<file path="src/rtl/disp_page_sched.sv">
// Display page scheduler: manual, auto-scroll and activity jump-and-hold page selection.
// Optional display blank pulse on page change is enabled by defining DISP_PAGE_BLANK_EN.
module disp_page_sched #(
    parameter int WIDTH     = 16,
    parameter int DWELL     = 50000000,
    parameter int HOLD      = 100000000,
    parameter int BLANK_CYC = 5000000
) (
    input  logic                 clk,
    input  logic                 rst,
    input  logic                 mode_auto,
    input  logic [1:0]           sel,
    input  logic [3:0]           act,
    input  logic [4*WIDTH-1:0]   data_bank,
    output logic [WIDTH-1:0]     data_out,
    output logic [1:0]           page,
    output logic [3:0]           page_onehot,
    output logic                 in_hold,
    output logic                 blank
);

    localparam int DW = $clog2(DWELL);
    localparam int HW = $clog2(HOLD);
    localparam logic [DW-1:0] DWELL_LAST = DW'(DWELL - 1);
    localparam logic [HW-1:0] HOLD_LAST  = HW'(HOLD - 1);

    typedef enum logic [1:0] {
        S_MANUAL = 2'd0,
        S_AUTO   = 2'd1,
        S_HOLD   = 2'd2
    } state_t;

    state_t                 state;
    logic [DW-1:0]          dwell_cnt;
    logic [HW-1:0]          hold_cnt;
    logic [1:0]             page_nxt;
    logic [3:0][WIDTH-1:0]  bank_pg;
    logic                   any_act;
    logic                   dwell_last;
    logic                   hold_last;

    assign bank_pg    = data_bank;
    assign any_act    = |act;
    assign dwell_last = (dwell_cnt == DWELL_LAST);
    assign hold_last  = (hold_cnt == HOLD_LAST);

    // act[0] has the highest priority
    function automatic logic [1:0] winner(input logic [3:0] a);
        if (a[0])      return 2'd0;
        else if (a[1]) return 2'd1;
        else if (a[2]) return 2'd2;
        else           return 2'd3;
    endfunction

    function automatic logic [3:0] decode(input logic [1:0] p);
        return 4'b0001 << p;
    endfunction

    always_comb begin
        page_nxt = page;
        case (state)
            S_MANUAL: begin
                if (any_act)         page_nxt = winner(act);
                else if (!mode_auto) page_nxt = sel;
            end
            S_AUTO: begin
                if (any_act)         page_nxt = winner(act);
                else if (!mode_auto) page_nxt = sel;
                else if (dwell_last) page_nxt = page + 2'd1;
            end
            S_HOLD: begin
                if (any_act)                     page_nxt = winner(act);
                else if (hold_last && !mode_auto) page_nxt = sel;
            end
            default: page_nxt = page;
        endcase
    end

    always_ff @(posedge clk) begin
        if (rst) begin
            state       <= S_MANUAL;
            page        <= 2'd0;
            page_onehot <= 4'b0001;
            data_out    <= '0;
            in_hold     <= 1'b0;
            dwell_cnt   <= '0;
            hold_cnt    <= '0;
        end else begin
            page        <= page_nxt;
            page_onehot <= decode(page_nxt);
            data_out    <= bank_pg[page];
            case (state)
                S_MANUAL: begin
                    dwell_cnt <= '0;
                    if (any_act) begin
                        state    <= S_HOLD;
                        hold_cnt <= '0;
                        in_hold  <= 1'b1;
                    end else if (mode_auto) begin
                        state <= S_AUTO;
                    end
                end
                S_AUTO: begin
                    if (any_act) begin
                        state     <= S_HOLD;
                        hold_cnt  <= '0;
                        dwell_cnt <= '0;
                        in_hold   <= 1'b1;
                    end else if (!mode_auto) begin
                        state     <= S_MANUAL;
                        dwell_cnt <= '0;
                    end else if (dwell_last) begin
                        dwell_cnt <= '0;
                    end else begin
                        dwell_cnt <= dwell_cnt + 1'b1;
                    end
                end
                S_HOLD: begin
                    if (any_act) begin
                        hold_cnt <= '0;
                    end else if (hold_last) begin
                        state     <= mode_auto ? S_AUTO : S_MANUAL;
                        hold_cnt  <= '0;
                        dwell_cnt <= '0;
                        in_hold   <= 1'b0;
                    end else begin
                        hold_cnt <= hold_cnt + 1'b1;
                    end
                end
                default: begin
                    state     <= S_MANUAL;
                    in_hold   <= 1'b0;
                    dwell_cnt <= '0;
                    hold_cnt  <= '0;
                end
            endcase
        end
    end

`ifdef DISP_PAGE_BLANK_EN
    localparam int BW = $clog2(BLANK_CYC + 1);
    localparam logic [BW-1:0] BLANK_LOAD = BW'(BLANK_CYC - 1);

    logic [BW-1:0] blank_cnt;
    logic          blank_q;

    // keyed on page_nxt so the pulse starts on the same edge the page moves
    always_ff @(posedge clk) begin
        if (rst) begin
            blank_q   <= 1'b0;
            blank_cnt <= '0;
        end else if (page_nxt != page) begin
            blank_q   <= 1'b1;
            blank_cnt <= BLANK_LOAD;
        end else if (blank_cnt != '0) begin
            blank_cnt <= blank_cnt - 1'b1;
        end else begin
            blank_q <= 1'b0;
        end
    end

    assign blank = blank_q;
`else
    assign blank = 1'b0;
`endif

endmodule

</file>
<file path="config.mk">
export PLATFORM = ihp-sg13g2
export DESIGN_NAME = disp_page_sched
export DESIGN_NICKNAME = d
export VERILOG_FILES = /design/src/rtl/disp_page_sched.sv
export SDC_FILE = /design/constraint.sdc
export NUM_CORES = 1
export LEC_CHECK = 0
export BUFFER_PORTS_ARGS = -buffer_cell sg13g2_buf_2
export CORE_MARGIN = 30
export CORE_UTILIZATION = 45
export CTS_CLUSTER_DIAMETER = 200
export CTS_CLUSTER_SIZE = 5
export DETAILED_ROUTE_END_ITERATION = 8
export PLACE_DENSITY = 0.66
export SLEW_MARGIN = 15
export SYNTH_ARGS = -nofsm -noshare
export SYNTH_HDL_FRONTEND = slang
export SYNTH_SLANG_ARGS = --single-unit
</file>
<file path="constraint.sdc">
create_clock -name clk -period 2.4 [get_ports clk]
set_input_delay 0.48 -clock clk [delete_from_list [all_inputs] [get_ports clk]]
set_output_delay 0.48 -clock clk [all_outputs]
set_load 0.05 [all_outputs]
</file>
==> results of run 1 <==
-- cell families (layout without fill, tap and decap cells) --
group,Yosys count,in the layout,share of synthesized area (%)
buffers and inverters,79,173,8.06
other,2,79,0.164
multiplexers,19,19,7.49
flip-flops,78,78,43.1
XOR/XNOR,15,15,2.45
AND/OR/NAND/NOR,249,249,27.2
AO/OA/AOI/OAI,103,103,11.6
-- area by class of cell --
cell class	instances	area [µm²]
fill	1127	8880
multi-input combinational	386	4320
sequential	78	3820
timing repair buffer	128	1100
clock buffer	17	749
tie	79	573
inverter	26	142
clock inverter	2	10.9
-- routing by layer --
| metal | up-vias | wire length, µm | global-route usage, % |
|---|---|---|---|
| Metal5 | - | 9 | 0 |
| Metal4 | 3 | 477 | 0.0890 |
| Metal3 | 81 | 8200 | 9.61 |
| Metal2 | 1951 | 9710 | 15.6 |
| Metal1 | 2281 | - | - |
-- cell usage in the layout (no fill, tap or decap), drive strengths merged, types with 5 or more instances in the layout --
cell	instances
a21oi	50
nor2	42
a221oi	8
and2	25
nor3	26
tiehi	78
and4	9
nand2b	5
o21ai	38
dfrbpq	78
nor4	10
nand2	41
mux4	16
nand4	29
nand3b	7
and3	11
inv	28
xor2	6
nand3	30
xnor2	9
buf	145
-- worst register-to-register path: cells and delay by family (launching register included) --
kind / cells / stage delay, ns
AOI/OAI and AO/OA: 1 / 0.21
buffers and inverters: 1 / 0.25
DFF: 1 / 0.21
and+or+nand+nor: 5 / 1.08
-- path summary, 6_finish.rpt --
check	startpoint	depth (start not counted)	to
min reg2reg	hold_cnt[26]	2	hold_cnt[26]
max	hold_cnt[15]	7	dwell_cnt[0]
max reg2reg	hold_cnt[15]	7	dwell_cnt[0]
min	hold_cnt[26]	2	hold_cnt[26]
-- registers in the layout, summed over array words and instances, names as in the netlist --
signal	count
dwell_cnt	26
state	2
page_onehot	4
page	2
in_hold	1
data_out	16
hold_cnt	27
-- where the power goes --
group          internal (mW)  switching [mW]
sequential              1.79         0.00729
clock                  0.998           0.419
combinational         0.0947           0.131
-- Yosys cell counts, drive strengths merged --
| master | n |
|---|---|
| nand3 | 30 |
| and2 | 25 |
| buf | 53 |
| a221oi | 8 |
| nand4 | 29 |
| or2 | 4 |
| and3 | 11 |
| and4 | 9 |
| tielo | 1 |
| mux4 | 16 |
| nor3 | 26 |
| nand3b | 7 |
| mux2 | 3 |
| inv | 26 |
| nand2 | 41 |
| dfrbpq | 78 |
| tiehi | 1 |
| o21ai | 38 |
| a21o | 3 |
| nor4 | 10 |
| nor2b | 4 |
| xor2 | 6 |
| a21oi | 50 |
| nand2b | 5 |
| or4 | 2 |
| or3 | 4 |
| a22oi | 4 |
| xnor2 | 9 |
| nor2 | 42 |
==> impl_summary.log, run 1 <==
[metrics] run status: complete, but fails checks
[metrics] violated checks: max-fanout violations
[metrics] sum of buffers and inverters on the critical path: 1
[metrics] worst slack at placement: 0.457 ns
[metrics] port buffer count: 95
[metrics] total power density per cell area: 321 nW/µm²
[metrics] CTS tree: built
[metrics] die extent in x: 200 µm
[metrics] fin area: 10700 µm²
[metrics] Placed Area: 9960 µm²
[metrics] vias in the first global route: 4290
[metrics] nets: 789
[metrics] largest cells by area after synthesis: sg13g2_dfrbpq_1 (43%), sg13g2_mux4_1 (6.9%), sg13g2_a21oi_1 (4.5%)
[metrics] number of cells in the design after placement: 697
[metrics] Total Routing Usage GR: 6.16%
[metrics] cell accounting for the most synthesized area: sg13g2_dfrbpq_1
[metrics] core box area: 19600 µm²
[metrics] tightest hold margin: 0.309 ns
[metrics] CTS Hold Buffers Added: 0
[metrics] later-pin clock latency in the skew report: 0.30 ns
[metrics] Final Instance Count excl. Fillers: 716
[metrics] number of antenna violations at the first check in global routing: 0
[metrics] Resize count post-CTS: 0
[metrics] total detailed-routing wirelength: 18.4 mm
[metrics] die height: 200 µm
[metrics] yosys warns: 1
[metrics] Sinks on Clock Net: 78
[metrics] Vias/cell: 6.03
[metrics] first-pass detailed-route iteration total: 4
[metrics] crit path cell chain: nand4_1 -> nor4_2 -> and4_1 -> nor2_2 -> o21ai_1 -> buf_1 -> nor3_1
[metrics] Max VDD drop: 0.00674 V
[metrics] critical path launch point type: flip-flop
[metrics] gate count after technology mapping: 545
[metrics] Max Freq: 529 MHz
[metrics] slowest cell on the critical path: sg13g2_nor4_2
[metrics] number of post-CTS setup repair buffers: 0
[metrics] num rows: 37
[metrics] DRC errors left: 0
[metrics] path class of the lowest-slack min-delay path: flip-flop to flip-flop
[metrics] reg-to-reg setup timing slack: 0.51 ns
[metrics] final core utilization: 54.7%
[metrics] pins over their fanout limit: 1
[metrics] number of max-slew violations in the final report: 0
[metrics] via count: 4316
[metrics] fraction of layout instances using a drive strength above 1: 18.7%
[metrics] overall die area: 40200 µm²
[metrics] Final Hold Vio Count: 0
[metrics] clock slew at the register clock pins of the worst setup and hold paths: 0.03 ns
[metrics] n_taps: 0
[metrics] maximum number of pins on one net before global-route repair: 17
[metrics] Root Buffer: sg13g2_buf_8
[metrics] Ports: 97
[metrics] delay of the slowest cell on the worst path: 0.32 ns
[metrics] RSZ-0062 raised after global routing: false
[metrics] Final ANT Viol Nets: 0
[metrics] global-route wire length before repair: 28.2 mm
[metrics] fin crit period: 1.89 ns
[metrics] Worst Setup Slack, final: 0.511 ns
[metrics] total design power: 3.44 mW
[metrics] Avg Inst Size Synth: 16.3 µm²
[metrics] area share of the largest cell type after synthesis: 43.1%
[metrics] Leak: 604 nW
[metrics] gr ovfl total: 0
[metrics] RD Place Congestion: 0.606
[metrics] ANT cells: 0
[metrics] Clock Skew: 0.00983 ns
[metrics] class of the most critical setup path: flip-flop to flip-flop
[metrics] Seq cells post-synth: 78
[metrics] CTS HTree Levels: 4
[metrics] critical path endpoint category: flip-flop
[metrics] count of cell types in the netlist: 37
[metrics] Finish-stage setup viols: 0
[metrics] Synth Cell Area: 8870 µm²
[metrics] endpoint arrival time on the critical path: 2.05 ns
[metrics] Period Utilization, post-route: 78.7%
[metrics] Starting Density: 45.3%
[metrics] CTS Buf Count: 17
[metrics] sequential fraction of the synthesis area: 43.1%
[metrics] worst-path maximum fanout: 8
[metrics] Clock Tree Buf Depth: 2
[metrics] starting DRC count in detailed routing: 186
[metrics] area grow syn2layout: 20.8%
[metrics] final HPWL from detailed placement: 15.0 mm
[metrics] accumulated negative setup slack: 0 ns
[metrics] critical path's top delay family: simple AND/OR/NAND/NOR gates
[metrics] slew of the pin with the lowest slew margin: 0.432 ns
[metrics] Slew Limit Headroom: 82.8%
[metrics] max-cap violations: 0
[metrics] DR WL/cell: 25.7 µm
[metrics] required time reported for the critical path endpoint: 2.56 ns
Note: power is estimated with default switching activity, not from simulation.
==> inputs of run 2 (changes only) <==
clock period = 2 ns   (was 2.4 ns; I/O delays follow)
==> run 2 against run 1 <==
Against the previous run: the run still ends with max-fanout violations unresolved; routed wire length grew 7.4%; die area stayed put; clock power up 20%; clock skew shrank 0.0042 ns; critical path depth is 1 higher; sequential share of layout area down 0.19 points; sequential power increased by 20%; largest power group unchanged.
==> impl_summary.log, run 2 (synthesis results as in run 1) <==
[metrics] number of max-slew violations in the final report: 0
[metrics] CTS Hold Buffers Added: 0
[metrics] worst slack at placement: 0.187 ns
[metrics] max reg flops: 27
[metrics] global-route wire length before repair: 29.6 mm
[metrics] filler cell count: 1094
[metrics] Max Freq: 555 MHz
[metrics] largest register by flop count: hold_cnt
[metrics] die height: 200 µm
[metrics] Ports: 97
[metrics] DRC errors left: 0
[metrics] final HPWL from detailed placement: 15.8 mm
[metrics] n_taps: 0
[metrics] via count: 4425
[metrics] Resize count post-CTS: 0
[metrics] critical path endpoint category: flip-flop
[metrics] starting DRC count in detailed routing: 318
[metrics] CTS HTree Levels: 4
[metrics] Clock Tree Buf Depth: 2
[metrics] Period Utilization, post-route: 90.0%
[metrics] RSZ-0062 raised after global routing: false
[metrics] fin crit period: 1.80 ns
[metrics] total power density per cell area: 384 nW/µm²
[metrics] DR WL/cell: 27.3 µm
[metrics] Worst Setup Slack, final: 0.199 ns
[metrics] CTS Buf Count: 17
[metrics] violated checks: max-fanout violations
[metrics] first-pass detailed-route iteration total: 4
[metrics] Largest regs: hold_cnt: 27 flops, dwell_cnt: 26 flops, data_out: 16 flops
[metrics] total detailed-routing wirelength: 19.8 mm
[metrics] RD Place Congestion: 0.600
[metrics] most common cell after layout, fill and taps aside: sg13g2_buf_2
[metrics] Vias/cell: 6.11
[metrics] number of post-CTS setup repair buffers: 0
[metrics] later-pin clock latency in the skew report: 0.30 ns
[metrics] Final Hold Vio Count: 0
[metrics] overall die area: 40200 µm²
[metrics] Clock Skew: 0.00565 ns
[metrics] die extent in x: 200 µm
[metrics] number of antenna violations at the first check in global routing: 0
[metrics] max-cap violations: 0
[metrics] critical path launch point type: flip-flop
[metrics] run status: complete, but fails checks
[metrics] Max VDD drop: 0.00556 V
[metrics] core box area: 19600 µm²
[metrics] fin area: 10800 µm²
[metrics] Leak: 606 nW
[metrics] clock slew at the register clock pins of the worst setup and hold paths: 0.03 ns
[metrics] Finish-stage setup viols: 0
[metrics] vias in the first global route: 4315
[metrics] area grow syn2layout: 21.5%
[metrics] fraction of layout instances using a drive strength above 1: 18.5%
[metrics] slew of the pin with the lowest slew margin: 0.455 ns
[metrics] nets: 797
[metrics] Total Routing Usage GR: 6.60%
[metrics] most used cells in the layout excluding fill and tap cells: sg13g2_buf_2 (96), sg13g2_dfrbpq_1 (78), sg13g2_tiehi (78)
[metrics] Placed Area: 10000 µm²
[metrics] port buffer count: 95
[metrics] pins over their fanout limit: 1
[metrics] Sinks on Clock Net: 78
[metrics] Slew Limit Headroom: 81.8%
[metrics] worst-path maximum fanout: 8
[metrics] num rows: 37
[metrics] maximum number of pins on one net before global-route repair: 17
[metrics] ANT cells: 0
[metrics] accumulated negative setup slack: 0 ns
[metrics] path class of the lowest-slack min-delay path: input port to flip-flop
[metrics] Starting Density: 45.3%
[metrics] class of the most critical setup path: flip-flop to flip-flop
[metrics] required time reported for the critical path endpoint: 2.16 ns
[metrics] endpoint arrival time on the critical path: 1.96 ns
[metrics] gr ovfl total: 0
[metrics] Final ANT Viol Nets: 0
[metrics] Root Buffer: sg13g2_buf_8
[metrics] CTS tree: built
run 2: changes by cell type in the layout (fill, tap and decap cells not counted), sizes merged:
cell,change
buf,+8
run 2: through the flow:
step,std cells,hold slack [ns],power [mW],utilization (%)
floorplan,622,0.282,2.35,-
global placement,705,0.298,2.44,51.1
detailed placement,705,0.311,2.45,51.1
CTS,724,0.263,4.17,55.0
global route,724,0.272,4.25,55.0
finish,724,0.277,4.14,55.0
run 2: where the power goes:
part	switching, mW	internal [mW]	total, mW
Combinational	0.162	0.114	0.276
Clock	0.508	1.20	1.71
Sequential	0.00980	2.15	2.16
Total	0.680	3.46	4.14
run 2: routing by layer:
metal / vias to the layer above / wire, µm / GRT usage, %
Metal5: - / 0 / 0
Metal4: 0 / 480 / 0
Metal3: 98 / 8440 / 9.88
Metal2: 2036 / 10800 / 17.4
Metal1: 2291 / - / -
run 2: critical path, stage by stage, from the launching register on:
cell and delay (ns):
sg13g2_dfrbpq_1 0.26, sg13g2_nand3_1 0.15, sg13g2_buf_1 0.13, sg13g2_or3_1 0.24, sg13g2_nor3_1 0.41, sg13g2_buf_2 0.20, sg13g2_and2_1 0.10, sg13g2_a21oi_1 0.06
sg13g2_nor3_1 0.12
run 2: final timing paths:
path	depth (start not counted)	to	slack, ns	startpoint
min	2	hold_cnt[26]	0.28	rst
max	8	hold_cnt[24]	0.20	hold_cnt[0]
min reg2reg	2	hold_cnt[26]	0.32	hold_cnt[26]
max reg2reg	8	hold_cnt[24]	0.20	hold_cnt[0]
run 2: area by class of cell:
| cell class | count | area (µm²) | share of cell area, % |
|---|---|---|---|
| inverters | 26 | 142 | 1.31 |
| clock buffers | 17 | 749 | 6.95 |
| flip-flops and latches | 78 | 3820 | 35.5 |
| tie cells | 79 | 573 | 5.32 |
| multi-input cells | 386 | 4320 | 40.1 |
| repair buffers | 136 | 1160 | 10.8 |
| clock inverters | 2 | 10.9 | 0.101 |
==> inputs of run 3 (changes only) <==
RECOVER_POWER = 25   (was unset)
==> run 3 against run 2 <==
Against the previous run: the flow still finishes with violations (max-fanout violations); die area unchanged; global-route usage did not move; cell count unchanged; combinational power fell by 3%; non-clock buffer count unchanged; critical path type unchanged; routed wire length decreased by 0.49%; clock skew hardly changed.
==> impl_summary.log, run 3 (synthesis results as in run 1) <==
[metrics] timing endpoint of the critical path: hold_cnt[24]
[metrics] slowest cell on the critical path: sg13g2_nor3_1
[metrics] number of post-CTS setup repair buffers: 0
[metrics] Max Freq: 555 MHz
[metrics] fin area: 10700 µm²
[metrics] gr ovfl total: 0
[metrics] nets: 797
[metrics] port buffer count: 95
[metrics] fraction of layout instances using a drive strength above 1: 15.5%
[metrics] switch share: 16.5%
[metrics] fin crit period: 1.80 ns
[metrics] Clock Skew: 0.00522 ns
[metrics] worst r2r src: hold_cnt[0]
[metrics] Reg2Reg Capture Point: hold_cnt[24]
[metrics] filler cell count: 1102
[metrics] combined flip-flop and latch cell area: 3820 µm²
[metrics] Largest regs: hold_cnt: 27 flops, dwell_cnt: 26 flops, data_out: 16 flops
[metrics] via count: 4443
[metrics] reg-to-reg setup timing slack: 0.20 ns
[metrics] endpoint arrival time on the critical path: 1.96 ns
[metrics] slew of the pin with the lowest slew margin: 0.459 ns
[metrics] number of antenna violations at the first check in global routing: 0
[metrics] multi-input gate area in the final layout: 4320 µm²
[metrics] starting DRC count in detailed routing: 290
[metrics] WL Metal3: 8.44 mm
[metrics] CTS tree: built
[metrics] largest register by flop count: hold_cnt
[metrics] Final Hold Vio Count: 0
[metrics] Critical Path Start: hold_cnt[0]
[metrics] max-cap violations: 0
[metrics] delay of the slowest cell on the worst path: 0.41 ns
[metrics] pins over their fanout limit: 1
[metrics] total net switching power: 0.681 mW
[metrics] Root Buffer: sg13g2_buf_8
[metrics] Finish-stage setup viols: 0
[metrics] CTS Hold Buffers Added: 0
[metrics] number of cells in the design after placement: 705
[metrics] total detailed-routing wirelength: 19.7 mm
[metrics] Final Instance Count excl. Fillers: 724
[metrics] overall die area: 40200 µm²
[metrics] Internal: 3.45 mW
[metrics] RD Place Congestion: 0.600
[metrics] most used cells in the layout excluding fill and tap cells: sg13g2_dfrbpq_1 (78), sg13g2_tiehi (78), sg13g2_buf_2 (74)
[metrics] run status: complete, but fails checks
[metrics] Resize count post-CTS: 0
[metrics] Period Utilization, post-route: 90.0%
[metrics] accumulated negative setup slack: 0 ns
[metrics] DRC errors left: 0
[metrics] die height: 200 µm
[metrics] first-pass detailed-route iteration total: 4
[metrics] core box area: 19600 µm²
[metrics] critical path launch point type: flip-flop
[metrics] ANT cells: 0
[metrics] Ports: 97
[metrics] Final ANT Viol Nets: 0
[metrics] later-pin clock latency in the skew report: 0.30 ns
[metrics] class of the most critical setup path: flip-flop to flip-flop
[metrics] maximum number of pins on one net before global-route repair: 17
[metrics] Clock Tree Buf Depth: 2
[metrics] CTS HTree Levels: 4
[metrics] Placed Area: 10000 µm²
[metrics] die extent in x: 200 µm
[metrics] final HPWL from detailed placement: 15.8 mm
[metrics] max reg flops: 27
[metrics] Leak: 606 nW
[metrics] combinational fraction of design power: 6.5%
[metrics] global-route wire length before repair: 29.6 mm
[metrics] total design power: 4.13 mW
[metrics] vias in the first global route: 4315
[metrics] path class of the lowest-slack min-delay path: input port to flip-flop
[metrics] Vias/cell: 6.14
[metrics] total power density per cell area: 385 nW/µm²
[metrics] DR WL/cell: 27.2 µm
[metrics] Metal2 WL: 10.7 mm
[metrics] required time reported for the critical path endpoint: 2.16 ns
[metrics] Reg2Reg Depth: 8
[metrics] clock power share: 41.3%
[metrics] part of the total power dissipated in sequential elements: 52.1%
[metrics] critical path endpoint category: flip-flop
[metrics] Max VDD drop: 0.00556 V
[metrics] worst-path maximum fanout: 8
[metrics] Sinks on Clock Net: 78
[metrics] violated checks: max-fanout violations
[metrics] Total Routing Usage GR: 6.60%
[metrics] RSZ-0062 raised after global routing: false
[metrics] clock slew at the register clock pins of the worst setup and hold paths: 0.03 ns
[metrics] num rows: 37
[metrics] number of max-slew violations in the final report: 0
[metrics] amount of wire on Metal4 after detailed routing: 545 µm
[metrics] area grow syn2layout: 21.0%
[metrics] CTS Buf Count: 17
[metrics] tightest hold margin: 0.277 ns
[metrics] crit path cell chain: nand3_1 -> buf_1 -> or3_1 -> nor3_1 -> buf_2 -> and2_1 -> a21oi_1 -> nor3_1
[metrics] Starting Density: 45.3%
[metrics] most frequent cell on the critical path: sg13g2_nor3_1
[metrics] n_taps: 0
[metrics] Slew Limit Headroom: 81.7%
-- run 3: critical path, delay by kind of cell (launching register included) --
kind                   cells  cell delay (ns)
AOI/OAI and AO/OA          1             0.06
buffers and inverters      2             0.33
DFF                        1             0.26
and+or+nand+nor            5             1.01
-- run 3: cell type report --
class	count	share of cell area (%)
Clock inverter	2	0.101
Multi-Input combinational cell	386	40.2
Clock buffer	17	6.98
Tie cell	79	5.34
Timing Repair Buffer	136	10.4
Sequential cell	78	35.6
Inverter	26	1.32
-- run 3: metal layers --
metal	up-vias	part of all wire [%]	global-route usage [%]
Metal1	2292	-	-
Metal4	0	2.8	0
Metal3	102	43	9.88
Metal2	2049	54	17.4
Metal5	-	0	0
-- run 3: worst min-delay path by stage --
stage	start	end	cells after the start
5_1_grt	rst	hold_cnt[26]	2
6_report	rst	hold_cnt[26]	2
4_1_cts	rst	hold_cnt[26]	2
3_5_place_dp	hold_cnt[26]	hold_cnt[26]	2
2_1_floorplan	hold_cnt[16]	hold_cnt[16]	2
3_3_place_gp	hold_cnt[26]	hold_cnt[26]	2
-- run 3: power by group through the flow --
stage	Sequential (mW)	Clock (mW)	Combinational [mW]
after floorplan	2.22	0	0.128
after global placement	2.17	0	0.268
after detailed placement	2.17	0	0.274
after CTS	2.16	1.74	0.275
after global routing	2.16	1.79	0.290
final	2.16	1.71	0.269
-- run 3: stage by stage --
stage	utilization [%]	setup WS, ns
2_1_floorplan	-	0.544
3_3_place_gp	51.1	0.231
3_5_place_dp	51.1	0.187
4_1_cts	55.0	0.231
5_1_grt	54.8	0.0833
6_report	54.8	0.199
